File: config.mk
export PLATFORM = ihp-sg13g2
export DESIGN_NAME = mp_issue_ctrl
export DESIGN_NICKNAME = d
export VERILOG_FILES = /design/src/rtl/mp_issue_ctrl.sv
export SDC_FILE = /design/constraint.sdc
export NUM_CORES = 1
export LEC_CHECK = 0
export BUFFER_PORTS_ARGS = -buffer_cell sg13g2_buf_4
export CORE_MARGIN = 20
export CORE_UTILIZATION = 59
export DETAILED_ROUTE_END_ITERATION = 7
export GPL_TIMING_DRIVEN = 0
export PLACE_DENSITY = 0.86
export SKIP_LAST_GASP = 1
export SLEW_MARGIN = 20
export SYNTH_ARGS = -nofsm -noshare
export SYNTH_HDL_FRONTEND = slang
export SYNTH_SLANG_ARGS = --single-unit
File: constraint.sdc
create_clock -name clk -period 1.9 [get_ports clk]
set_input_delay 0.38 -clock clk [delete_from_list [all_inputs] [get_ports clk]]
set_output_delay 0.38 -clock clk [all_outputs]
set_load 0.005 [all_outputs]
File: src/rtl/mp_issue_ctrl.sv
// mp_issue_ctrl: issue controller in front of the datapath instruction input.
// Buffers producer instructions in a small FIFO, discards invalid opcodes,
// holds back the head while a source register is still being written by a
// recently issued instruction, and registers at most one issue per cycle.
// Optional build macro: MP_ISSUE_STATS_EN adds saturating issue/drop/stall
// counters (stat_issued, stat_dropped, stat_stalls).
module mp_issue_ctrl #(
   parameter int FIFO_DEPTH = 4,
   parameter int HAZ_DEPTH  = 2
) (
   input  logic        clk,
   input  logic        rst,
   input  logic        in_valid,
   input  logic [31:0] in_instr,
   output logic        in_ready,
   input  logic        flush,
   output logic        issue_valid,
   output logic [31:0] issue_instr,
   output logic        drop_pulse,
   output logic        busy,
   output logic [1:0]  state
`ifdef MP_ISSUE_STATS_EN
   ,
   output logic [15:0] stat_issued,
   output logic [15:0] stat_dropped,
   output logic [15:0] stat_stalls
`endif
);

   localparam int PTR_W = $clog2(FIFO_DEPTH);
   localparam int CNT_W = PTR_W + 1;

   localparam logic [1:0] S_IDLE  = 2'd0;
   localparam logic [1:0] S_ISSUE = 2'd1;
   localparam logic [1:0] S_STALL = 2'd2;
   localparam logic [1:0] S_FLUSH = 2'd3;

   // FIFO storage and bookkeeping
   logic [31:0]      mem [FIFO_DEPTH];
   logic [PTR_W-1:0] wr_ptr_reg;
   logic [PTR_W-1:0] rd_ptr_reg;
   logic [CNT_W-1:0] count_reg;
   logic [CNT_W-1:0] count_next;

   // Hazard window: entry 0 is the newest issue
   logic [HAZ_DEPTH-1:0] win_valid_reg;
   logic [4:0]           win_addr_reg [HAZ_DEPTH];

   // Output and FSM registers
   logic        issue_valid_reg;
   logic [31:0] issue_instr_reg;
   logic        drop_reg;
   logic [1:0]  state_reg;
   logic [1:0]  state_next;

   // Head decode
   logic [31:0] head;
   logic [5:0]  head_op;
   logic [4:0]  head_a1;
   logic [4:0]  head_a2;
   logic [4:0]  head_dst;
   logic        op_valid;
   logic        op_unary;

   // Per-cycle decisions
   logic full;
   logic empty;
   logic in_flush;
   logic flush_now;
   logic head_live;
   logic drop_now;
   logic stall_now;
   logic issue_now;
   logic push;
   logic pop;
   logic hit;
   logic hit_next;
   logic [HAZ_DEPTH-1:0] match;
   logic [HAZ_DEPTH-1:0] match_keep;

   // The FIFO is tiny, so the head is read combinationally for evaluation.
   assign head     = mem[rd_ptr_reg];
   assign head_op  = head[5:0];
   assign head_a1  = head[10:6];
   assign head_a2  = head[15:11];
   assign head_dst = head[20:16];

   // Opcode classification: which opcodes exist and which read addr1 only
   always_comb begin
      op_valid = 1'b0;
      op_unary = 1'b0;
      case (head_op)
         6'd2, 6'd7, 6'd13: begin
            op_valid = 1'b1;
            op_unary = 1'b1;
         end
         6'd3, 6'd4, 6'd5, 6'd6, 6'd8, 6'd10, 6'd12, 6'd15: begin
            op_valid = 1'b1;
         end
         default: begin
            op_valid = 1'b0;
         end
      endcase
   end

   // RAW compare against every window entry. match_keep excludes the oldest
   // entry, which is exactly the set that will still be live next cycle if
   // the head stalls now (a stall inserts nothing into the window).
   genvar gi;
   generate
      for (gi = 0; gi < HAZ_DEPTH; gi++) begin : g_haz
         assign match[gi] = win_valid_reg[gi] &&
                            ((win_addr_reg[gi] == head_a1) ||
                             (!op_unary && (win_addr_reg[gi] == head_a2)));
         if (gi < HAZ_DEPTH - 1) begin : g_keep
            assign match_keep[gi] = match[gi];
         end else begin : g_oldest
            assign match_keep[gi] = 1'b0;
         end
      end
   endgenerate

   assign hit      = |match;
   assign hit_next = |match_keep;

   assign full      = (count_reg == CNT_W'(FIFO_DEPTH));
   assign empty     = (count_reg == '0);
   assign in_flush  = (state_reg == S_FLUSH);
   assign flush_now = flush && !in_flush;
   assign in_ready  = !full && !in_flush;

   assign head_live = !empty && !flush_now;
   assign drop_now  = head_live && !op_valid;
   assign stall_now = head_live && op_valid && hit;
   assign issue_now = head_live && op_valid && !hit;
   assign pop       = drop_now || issue_now;
   assign push      = in_valid && in_ready && !flush_now;

   // Occupancy after this cycle; flush wins over any push or pop
   always_comb begin
      count_next = count_reg;
      if (flush_now) begin
         count_next = '0;
      end else begin
         case ({push, pop})
            2'b10:   count_next = count_reg + CNT_W'(1);
            2'b01:   count_next = count_reg - CNT_W'(1);
            default: count_next = count_reg;
         endcase
      end
   end

   // Next state. STALL is entered only when the head is certain to remain
   // blocked next cycle too, so it marks cycles of a sustained stall.
   always_comb begin
      state_next = state_reg;
      if (in_flush) begin
         if (!(|win_valid_reg)) begin
            state_next = S_IDLE;
         end
      end else if (flush_now) begin
         state_next = S_FLUSH;
      end else if (stall_now && hit_next) begin
         state_next = S_STALL;
      end else if (count_next != '0) begin
         state_next = S_ISSUE;
      end else begin
         state_next = S_IDLE;
      end
   end

   // FIFO data write; storage needs no reset because count gates every read
   always_ff @(posedge clk) begin
      if (push) begin
         mem[wr_ptr_reg] <= in_instr;
      end
   end

   // FIFO pointers and count; pointers wrap naturally at a power-of-two depth
   always_ff @(posedge clk or posedge rst) begin
      if (rst) begin
         wr_ptr_reg <= '0;
         rd_ptr_reg <= '0;
         count_reg  <= '0;
      end else begin
         count_reg <= count_next;
         if (flush_now) begin
            wr_ptr_reg <= '0;
            rd_ptr_reg <= '0;
         end else begin
            if (push) begin
               wr_ptr_reg <= wr_ptr_reg + PTR_W'(1);
            end
            if (pop) begin
               rd_ptr_reg <= rd_ptr_reg + PTR_W'(1);
            end
         end
      end
   end

   // Hazard window shifts every cycle; only an issue inserts a valid entry
   always_ff @(posedge clk or posedge rst) begin
      if (rst) begin
         win_valid_reg <= '0;
         for (int i = 0; i < HAZ_DEPTH; i++) begin
            win_addr_reg[i] <= '0;
         end
      end else begin
         win_valid_reg[0] <= issue_now;
         win_addr_reg[0]  <= head_dst;
         for (int i = 1; i < HAZ_DEPTH; i++) begin
            win_valid_reg[i] <= win_valid_reg[i-1];
            win_addr_reg[i]  <= win_addr_reg[i-1];
         end
      end
   end

   // Registered issue/drop outputs; issue_instr holds between issues
   always_ff @(posedge clk or posedge rst) begin
      if (rst) begin
         issue_valid_reg <= 1'b0;
         issue_instr_reg <= '0;
         drop_reg        <= 1'b0;
      end else begin
         issue_valid_reg <= issue_now;
         drop_reg        <= drop_now;
         if (issue_now) begin
            issue_instr_reg <= head;
         end
      end
   end

   // FSM state register
   always_ff @(posedge clk or posedge rst) begin
      if (rst) begin
         state_reg <= S_IDLE;
      end else begin
         state_reg <= state_next;
      end
   end

   assign issue_valid = issue_valid_reg;
   assign issue_instr = issue_instr_reg;
   assign drop_pulse  = drop_reg;
   assign state       = state_reg;
   assign busy        = !empty || (|win_valid_reg) || in_flush;

`ifdef MP_ISSUE_STATS_EN
   logic [15:0] stat_issued_reg;
   logic [15:0] stat_dropped_reg;
   logic [15:0] stat_stalls_reg;

   // Saturating event counters; cleared only by reset, never by flush
   always_ff @(posedge clk or posedge rst) begin
      if (rst) begin
         stat_issued_reg  <= '0;
         stat_dropped_reg <= '0;
         stat_stalls_reg  <= '0;
      end else begin
         if (issue_now && (stat_issued_reg != 16'hFFFF)) begin
            stat_issued_reg <= stat_issued_reg + 16'd1;
         end
         if (drop_now && (stat_dropped_reg != 16'hFFFF)) begin
            stat_dropped_reg <= stat_dropped_reg + 16'd1;
         end
         if ((state_reg == S_STALL) && (stat_stalls_reg != 16'hFFFF)) begin
            stat_stalls_reg <= stat_stalls_reg + 16'd1;
         end
      end
   end

   assign stat_issued  = stat_issued_reg;
   assign stat_dropped = stat_dropped_reg;
   assign stat_stalls  = stat_stalls_reg;
`endif

endmodule

==> Word level (Yosys, flattened, before mapping) <==
Memory sizes are Yosys's and may differ from the RTL's.
Index checks and enable logic that the tools add are counted.
{ "word_totals": {"reg_bits": 55, "ramBits": 128, "output_inout_bits": 38, "elab_cells": 84, "mem_count": 1} }
{ "classes": {"n_addsub": 4, "n_eq_ne": 20, "muxes": 15, "reduce_logical": 34} }
{ "mem_list": {"columns": ["name", "words", "width", "rd", "rd_clocked_by_memory_dff", "wr", "line_no", "rtl"], "rows": [
  ["mem", 4, 32, 1, 0, 1, "39", "logic [31:0] mem [FIFO_DEPTH];"]
]} }
{ "ops": {"columns": ["operator", "n"], "rows": [
  ["6-bit by 4-bit equality test with 1-bit output, second input constant", 5],
  ["6-bit by 3-bit equality test with 1-bit output, second input constant", 4],
  ["5-bit equality test", 4],
  ["2-bit two-way mux", 8],
  ["1-bit logical AND", 14],
  ["6-bit by 2-bit equality test with 1-bit output, second input constant", 2],
  ["11-bit OR reduction", 1],
  ["1-bit logical NOT", 7],
  ["3-bit case mux with 2 select lines", 1],
  ["1-bit logical OR", 5],
  ["1-bit two-way mux", 5],
  ["2-bit by 1-bit adder with 2-bit output, second input constant", 2],
  ["2-bit equality test, second input constant", 2],
  ["2-bit nonzero test", 2],
  ["2-bit OR reduction", 2],
  ["3-bit by 1-bit adder with 3-bit output, second input constant", 1],
  ["3-bit equality test, second input constant", 1],
  ["3-bit logical NOT", 1],
  ["3-bit two-way mux", 1],
  ["3-bit nonzero test", 1],
  ["3-bit OR reduction", 1],
  ["3-bit by 1-bit subtractor with 3-bit output, second input constant", 1],
  ["2-bit by 1-bit equality test with 1-bit output, second input constant", 1],
  ["2-bit != test, second input constant", 1]
]} }

==> Longest topological paths before layout <==
Gate-level depths: netlist (run 1).
An unclocked memory read counts as a cell.
{ "depth": {"word_depth": 20, "mapped_depth": 12} }

==> Least setup slack after synthesis (run 1) <==
Ideal clock, no wire load.
{ "synth_path": {"kind": "reg-to-reg", "start": "register rd_ptr_reg[0]", "end": "register state_reg[0] (netlist: state[0])", "setup_time_ns": 0.127, "t_arrival_ns": 1.622, "required_ns": 1.773, "setup_slack_ns": 0.151, "stages_incl_launch_ff": 11, "n_path_buf": 3, "path_cell_list": "dfrbpq_1 -> buf_16 -> buf_4 -> mux4_1 -> nor4_2 -> or4_2 -> nand4_1 -> buf_4 -> a221oi_1 -> mux2_1 -> o21ai_1"} }
{ "synth_between": {"elab_chain_cells": 20, "word_cells_on_any_way": 45, "classes_between": "17 x eq/ne; 8 x mux; 19 x reduce/logical; 1 x memory"} }
{ "synth_rtl": {"columns": ["element", "line_no", "rtl"], "rows": [
  ["from (decl)", "41", "logic [PTR_W-1:0] rd_ptr_reg;"],
  ["from (signal assigned)", "195", "rd_ptr_reg <= rd_ptr_reg + PTR_W'(1);"],
  ["memory 4 x 32 bit *", null, null],
  ["6-bit by 2-bit equality test with 1-bit output, or another cell as far along", "92", "case (head_op)"],
  ["3-bit OR reduction", null, null],
  ["1-bit two-way mux", "92", null],
  ["1-bit logical NOT", "114", "(!op_unary && (win_addr_reg[gi] == head_a2)));"],
  ["1-bit logical AND", "114", null],
  ["1-bit logical OR", "113", "((win_addr_reg[gi] == head_a1) ||"],
  ["1-bit logical AND", "112", "assign match[gi] = win_valid_reg[gi] &&"],
  ["[... 4 more ...]", null, null],
  ["2-bit by 1-bit equality test with 1-bit output / 2-bit equality test (equally long branches)", "145", "case ({push, pop})"],
  ["3-bit case mux with 2 select lines", "145", null],
  ["3-bit two-way mux", "142", "if (flush_now) begin"],
  ["3-bit nonzero test", "165", "end else if (count_next != '0) begin"],
  ["1-bit two-way mux", "165", null],
  ["2-bit two-way mux *", "163", "end else if (stall_now && hit_next) begin"],
  ["2-bit two-way mux *", "161", "end else if (flush_now) begin"],
  ["2-bit two-way mux *", "157", "if (in_flush) begin"],
  ["to (signal assigned)", "238", "state_reg <= state_next;"],
  ["to (decl)", "53", "logic [1:0] state_reg;"]
]} }
Every way passes the cells marked *; elsewhere a longest branch is shown, timed or not.
A chain may end at the register's enable or synchronous reset.

==> Worst setup path in the final report (run 1) <==
{ "layout_path": {"start": "register rd_ptr_reg[0]", "end": "register issue_instr_reg[23] (netlist: issue_instr[23])"} }
{ "layout_between": {"elab_chain_cells": 11, "word_cells_on_any_way": 31, "classes_between": "15 x eq/ne; 2 x mux; 13 x reduce/logical; 1 x memory"} }
{ "layout_rtl": {"columns": ["element", "line_no", "rtl"], "rows": [
  ["memory 4 x 32 bit *", null, null],
  ["6-bit by 2-bit equality test with 1-bit output, or another cell as far along", "92", null],
  ["3-bit OR reduction", null, null],
  ["1-bit two-way mux", "92", null],
  ["1-bit logical NOT", "114", null],
  ["1-bit logical AND", "114", null],
  ["1-bit logical OR", "113", null],
  ["1-bit logical AND", "112", null],
  ["2-bit OR reduction", "123", "assign hit = |match;"],
  ["1-bit logical NOT", "135", "assign issue_now = head_live && op_valid && !hit;"],
  ["1-bit logical AND *", "135", null],
  ["net issue_now", "73", "logic issue_now;"],
  ["to (signal assigned)", "222", "issue_instr_reg <= '0;"],
  ["to (signal assigned)", "228", "issue_instr_reg <= head;"],
  ["to (decl)", "51", "logic [31:0] issue_instr_reg;"]
]} }
The timed path passes the listed nets; every way through them passes the cells marked *.

==> summary.md, run 1 <==
| Metric | Value |
|---|---|
| Chip Height | `198 microns` |
| Die X-Extent | `198 microns` |
| Setup ws final | `-0.140 ns` |
| DIE AREA | `39300 sq um` |
| Post-Syn Area | `14800 sq um` |
| Max-fanout violation count | `1` |
| I/O pins | `74` |
| Share of cells above drive strength 1 | `0.217` |
| Sequential fraction of the synthesis area | `0.604` |
| Most frequent cells in the layout | `dfrbpq_1, mux2_1, tiehi` |
| Area of the multi-input gates | `5390 sq um` |
| CP required | `2.15 ns` |
| First-pass GRT wire length | `43.2 mm` |
| Crit Path Max Fanout | `8` |
| Worst-Skew Late Latency | `0.38 ns` |
| Routed via count | `5295` |
| Final setup fails | `32` |
| DR WL/cell | `33.9 microns` |
| Vias in the first global route | `5726` |
| HP Class | `primary input to flip-flop` |
| Failing checks | `fanout limit, setup timing` |
| Post-Place Setup Slack | `-0.990 ns` |
| Post-route minimum period | `2.04 ns` |
| Relative slew slack | `0.826` |
| Status | `finished, violations left` |
| Final instance area | `19300 sq um` |
| Yosys warns | `1` |
| Initial core utilization | `0.603` |
| Top_reg_cell synth | `dfrbpq_1` |
| Pin count of the biggest net entering global routing | `17` |
| Finished Layout Cells | `857` |
| #FFs+latches synth | `182` |
| Worst path bufs/invs | `10` |
| H-tree levels | `5` |
| Area Growth Syn to Fin | `30.7%` |
| Cell variety after synth | `35` |
| N_taps | `0` |
| Clk_skew | `0.0136 ns` |
| Pre-antenna DRT Iters | `4` |
| Lkg Pwr | `0.520 uW` |
| Tcrit/Tclk final | `1.07` |
| Worst-path clk slew | `0.03 ns` |
| Initial antenna violation count | `0` |
| Number of flip-flops in the largest register | `128` |
| Critical Path Sink Type | `flip-flop` |
| Placed Area | `17000 sq um` |
| Diode count | `0` |
| Startpoint Class | `flip-flop` |
| Number of max-cap violations | `0` |
| Root buffer cell | `buf_8` |
| Inst Count DP | `769` |
| Starting DRT DRC Count | `355` |
| Drt drc | `0` |
| Final slew viol count | `0` |
| Fillers | `795` |
| Critical path's slowest cell | `mux4_1` |
| PD cells | `881 nW/um^2` |
| Total CTS buffers | `49` |
| Cell mode on critical path | `buf_16` |
| Number of hold violations in the final report | `0` |
| Slowest stage delay, CP | `0.26 ns` |
| Grt total ovfl | `0` |
| DP Wirelength | `19.9 mm` |
| Vias per Instance | `6.18` |
| Peak supply drop | `5.81 mV` |
| RSZ-0062 raised after global routing | `true` |
| Final WL | `29.0 mm` |
| Slew at the pin with the worst max-slew slack | `0.437 ns` |
| Max Fclk | `490 MHz` |
| Row cnt | `41` |
| Syn Inst Count | `536` |
| Post-route ant nets | `0` |
| Post-CTS Hold Buffers | `0` |
| TritonCTS clock tree | `done` |
| CP arrival | `2.29 ns` |
| Critical-path cell list | `buf_16 -> buf_16 -> buf_16 -> mux4_1 -> buf_2 -> xnor2_1 -> nand4_1 -> or4_1 -> nand4_1 -> buf_4 -> inv_4 -> buf_16 -> buf_16 -> buf_16 -> buf_16 -> mux2_1` |
| Core Footprint | `24500 sq um` |
| Final GP Congestion | `0.506` |
| I/O Buffers | `73` |
| # clock sinks | `182` |
| Total GRT Usage | `0.0978` |
| Max clock buf depth | `3` |
| Mean Syn Cell Area | `27.6 sq um` |
| Reg-to-reg setup timing slack | `-0.14 ns` |
| Commonest non-fill, non-tap cell in the layout | `dfrbpq_1` |
| Hold WS | `0.205 ns` |
| CP top delay family | `buffers and inverters` |
| Final Net Count | `885` |
| Seq. cell area | `8920 sq um` |
| Crit Path Class | `flip-flop to flip-flop` |
[where the power goes]
| group | total [uW] | switching [uW] | internal, uW |
|---|---|---|---|
| sequential | 8210 | 686 | 7520 |
| combinational | 5050 | 1890 | 3160 |
| clock | 3750 | 1230 | 2510 |
[final cells by class]
| type | instances | share of cell area |
|---|---|---|
| multi-input cells | 309 | 0.279 |
| repair buffers | 138 | 0.100 |
| inverters | 10 | 0.00329 |
| clock buffers | 49 | 0.0779 |
| flip-flops and latches | 182 | 0.462 |
| tie cells | 128 | 0.0481 |
| clock inverters | 10 | 0.00282 |
| plain buffers | 31 | 0.0266 |
[Yosys cell counts (all sizes together) (3+ instances only)]
master	instances	area, sq um
dfrbpq	182	8920
mux2	157	2850
buf	34	434
mux4	31	1180
xnor2	16	232
nor2	14	102
nand2	13	94.3
xor2	12	174
o21ai	11	99.8
inv	10	56.2
or2	7	63.5
and2	6	54.4
nor4	6	109
a21oi	4	36.3
nand3	4	36.3
nand4	4	43.5
nor3	4	36.3
a22oi	3	32.5
nand2b	3	27.2
nand3b	3	38.1
or3	3	38.1
[kinds of logic after synthesis]
family / synth area share
other: 0.000491
AND/OR/NAND/NOR: 0.0480
XOR/XNOR: 0.0275
buffers and inverters: 0.0332
flip-flops: 0.604
multiplexers: 0.273
AO/OA/AOI/OAI: 0.0142
[metal layers]
| metal | share of wire | up-vias | global-route usage | wire, microns |
|---|---|---|---|---|
| Metal3 | 0.41 | 130 | 0.144 | 11800 |
| Metal5 | 0 | - | 0 | 0 |
| Metal2 | 0.56 | 2526 | 0.260 | 16300 |
| Metal4 | 0.031 | 0 | 0.00125 | 903 |
| Metal1 | - | 2639 | - | - |
[through the flow]
step	setup TNS, ns	power [uW]	util
2_1_floorplan	0	11100	-
3_3_place_gp	-7.43	12200	0.684
3_5_place_dp	-39.47	12400	0.694
4_1_cts	-1.51	16700	0.780
5_1_grt	-6.37	17600	0.789
6_report	-2.73	17000	0.789
[worst paths after layout]
kind                                            from                           to  cells past startpoint
hold / removal                          in_instr[24]         mem[2][24]$_DFFE_PP_                      2
setup reg to reg           rd_ptr_reg[0]$_DFFE_PP0P_  issue_instr[23]$_DFFE_PP0P_                     16
setup / recovery           rd_ptr_reg[0]$_DFFE_PP0P_  issue_instr[23]$_DFFE_PP0P_                     16
min in group asynchronous                        rst  issue_instr[29]$_DFFE_PP0P_                      3
max in group asynchronous                        rst       count_reg[2]$_DFF_PP0_                      5
hold reg to reg            win_addr_reg[8]$_DFF_PP0_    win_addr_reg[3]$_DFF_PP0_                      0
[timing repair]
item,CTS,global route
endpoints found under the setup margin,134,144
resized for setup,50,28
hold endpoints to repair,0,0
setup buffers,27,6
pin swaps,16,11
Power figures use the tool's default switching activity.
==> run 2: changes to the inputs <==
--- a/config.mk
+++ b/config.mk
@@ -9,9 +9,7 @@
 export CORE_MARGIN = 20
 export CORE_UTILIZATION = 59
 export DETAILED_ROUTE_END_ITERATION = 7
-export GPL_TIMING_DRIVEN = 0
 export PLACE_DENSITY = 0.86
-export SKIP_LAST_GASP = 1
 export SLEW_MARGIN = 20
 export SYNTH_ARGS = -nofsm -noshare
 export SYNTH_HDL_FRONTEND = slang
==> summary.md, run 2 (synthesis gave the netlist of run 1 again) <==
| Metric | Value |
|---|---|
| CP required | `2.15 ns (about the same)` |
| Vias in the first global route | `5626 (-1.7%)` |
| Worst-path clk slew | `0.03 ns (about the same)` |
| Pint | `13000 uW (-1.9%)` |
| Total CTS buffers | `49 (unchanged)` |
| Sw power | `3630 uW (-4.6%)` |
| Number of flip-flops in the largest register | `128 (unchanged)` |
| Max Fclk | `522 MHz (+6.5%)` |
| Max clock buf depth | `3 (unchanged)` |
| DP Wirelength | `18.8 mm (-5.5%)` |
| Max-fanout violation count | `1 (unchanged)` |
| Startpoint Class | `flip-flop` |
| Initial antenna violation count | `0 (unchanged)` |
| Total GRT Usage | `0.0910 (-0.00678)` |
| Starting DRT DRC Count | `211 (-41%)` |
| Post-route minimum period | `1.92 ns (-0.124 ns)` |
| Inst Count DP | `786 (+2.2%)` |
| H-tree levels | `5 (unchanged)` |
| Crit Path Max Fanout | `8 (unchanged)` |
| Sw frac | `0.219 (-0.00483)` |
| Finished Layout Cells | `859 (+0.23%)` |
| Final GP Congestion | `0.508 (+0.36%)` |
| Post-route ant nets | `0 (unchanged)` |
| Final WL | `26.2 mm (-9.6%)` |
| Status | `finished, violations left` |
| Setup ws final | `-0.0160 ns (+0.124 ns)` |
| Setup crit end | `issue_instr[16]$_DFFE_PP0P_` |
| Worst-Skew Late Latency | `0.38 ns (about the same)` |
| Seq pwr share | `0.496 (+0.013)` |
| Number of hold violations in the final report | `0 (unchanged)` |
| Reg-to-reg setup timing slack | `-0.02 ns (+0.12 ns)` |
| Chip Height | `198 microns (unchanged)` |
| DIE AREA | `39300 sq um (unchanged)` |
| Reg2Reg Depth | `11 (-5)` |
| Share of cells above drive strength 1 | `0.196 (-0.0215)` |
| DR WL/cell | `30.5 microns (-9.8%)` |
| Diode count | `0 (unchanged)` |
| Critical Path Sink Type | `flip-flop` |
| Commonest non-fill, non-tap cell in the layout | `dfrbpq_1` |
| Setup TNS Final | `-0.117 ns (+2.62 ns)` |
| Number of max-cap violations | `0 (unchanged)` |
| RSZ-0062 raised after global routing | `true` |
| Lkg Pwr | `0.524 uW (+0.92%)` |
| Drt drc | `0 (unchanged)` |
| R2r endpoint | `issue_instr[16]$_DFFE_PP0P_` |
| Final instance area | `19000 sq um (-1.5%)` |
| Area Growth Syn to Fin | `28.7%` |
| Die X-Extent | `198 microns (unchanged)` |
| Pin count of the biggest net entering global routing | `17 (unchanged)` |
| Peak supply drop | `6.11 mV (+5.2%)` |
| TritonCTS clock tree | `done` |
| Routed via count | `5147 (-2.8%)` |
| Core Util, Final | `0.777 (-0.0122)` |
| Vias per Instance | `5.99 (-3.0%)` |
| CP startpoint | `rd_ptr_reg[0]$_DFFE_PP0P_` |
| Grt total ovfl | `0 (unchanged)` |
| CP arrival | `2.17 ns (-0.12 ns)` |
| I/O pins | `74 (unchanged)` |
| Crit Path Class | `flip-flop to flip-flop` |
| Final slew viol count | `0 (unchanged)` |
| Hold WS | `0.205 ns (-0.000274 ns)` |
| PD cells | `872 nW/um^2 (-0.95%)` |
| Slew at the pin with the worst max-slew slack | `0.391 ns (-0.0456 ns)` |
| Clk_skew | `0.0103 ns (-0.00337 ns)` |
| Most frequent cells in the layout | `dfrbpq_1, mux2_1, tiehi` |
| First-pass GRT wire length | `40.6 mm (-6.0%)` |
| I/O Buffers | `73 (unchanged)` |
| Area of the multi-input gates | `5370 sq um (-0.50%)` |
| Tcrit/Tclk final | `1.01 (-0.0654)` |
| Row cnt | `41 (unchanged)` |
| Final Net Count | `887 (+0.23%)` |
| Pre-antenna DRT Iters | `4 (unchanged)` |
| Reg-to-Reg Start | `rd_ptr_reg[0]$_DFFE_PP0P_` |
| Final setup fails | `15 (-53%)` |
| N_taps | `0 (unchanged)` |
| Seq. cell area | `8920 sq um (unchanged)` |
| Root buffer cell | `buf_8` |
| Fillers | `835 (+5.0%)` |
| Initial core utilization | `0.603 (unchanged)` |
| HP Class | `primary input to flip-flop` |
| # clock sinks | `182 (unchanged)` |
| Relative slew slack | `0.844 (+0.0182)` |
| Core Footprint | `24500 sq um (unchanged)` |
| Combinational fraction of design power | `0.280 (-0.017)` |
| Placed Area | `17200 sq um (+1.4%)` |
| Failing checks | `fanout limit, setup timing` |
| Clock power frac | `0.225 (+0.005)` |
==> run 2: changes by cell type in the layout (fill, tap and decap cells not counted), moves of 3 or more <==
cell and change:
buf_1 +13, buf_16 -8, buf_2 -4, buf_8 +3
==> run 2: power by group through the flow <==
stage          Sequential, uW  Clock [uW]  Combinational [uW]
2_1_floorplan            7950           0                3110
4_1_cts                  8230        3750                4480
5_1_grt                  8350        3930                4980
3_5_place_dp             8240           0                4380
6_report                 8220        3730                4640
3_3_place_gp             8170           0                4260
==> run 2: layout make-up <==
cell class	instances	share of cell area
Sequential cell	182	0.469
Clock inverter	10	0.00286
Inverter	10	0.00296
Multi-Input combinational cell	309	0.282
Timing Repair Buffer	171	0.115
Clock buffer	49	0.0791
Tie cell	128	0.0489
==> run 2: repair_timing <==
| item | in CTS | in global routing |
|---|---|---|
| gates resized for setup | 2 | 10 |
| pin swaps | 2 | 10 |
| hold buffers | 0 | 0 |
| setup buffers | 4 | 10 |
| endpoints found under the setup margin | 28 | 38 |
==> run 2: worst min path at each step <==
stage / end / slack, ns / start / cells past startpoint
2_1_floorplan: win_addr_reg[4]$_DFF_PP0_ / 0.22 / win_addr_reg[9]$_DFF_PP0_ / 0
3_3_place_gp: win_addr_reg[1]$_DFF_PP0_ / 0.24 / win_addr_reg[6]$_DFF_PP0_ / 0
3_5_place_dp: win_addr_reg[2]$_DFF_PP0_ / 0.24 / win_addr_reg[7]$_DFF_PP0_ / 0
4_1_cts: mem[1][16]$_DFFE_PP_ / 0.19 / in_instr[16] / 2
5_1_grt: mem[3][1]$_DFFE_PP_ / 0.17 / in_instr[1] / 2
6_report: mem[1][1]$_DFFE_PP_ / 0.20 / in_instr[1] / 2
==> run 2: through the flow <==
step,total power [uW],worst slack (ns)
after global routing,17300,-0.134
final,16600,-0.0160
after detailed placement,12600,-0.0787
after CTS,16500,0.00159
after global placement,12400,0.0223
after floorplan,11100,0.151
==> run 2: worst max-delay path, stage by stage (launching register included) <==
cell and delay, ns:
dfrbpq_2 0.21, buf_8 0.10, mux4_1 0.28, xnor2_1 0.14, nor4_2 0.18, or4_2 0.15
nand4_1 0.19, inv_2 0.12, buf_1 0.11, buf_8 0.09, buf_16 0.07, mux2_1 0.15
==> run 2: per-layer routing <==
metal   share of wire  GRT usage  vias to the layer above  routed length [microns]
Metal1              -          -                     2640                        -
Metal2           0.57      0.237                     2444                    14900
Metal3           0.42      0.137                       63                    10900
Metal4          0.016    0.00114                        0                      410
Metal5              0          0                        -                        0
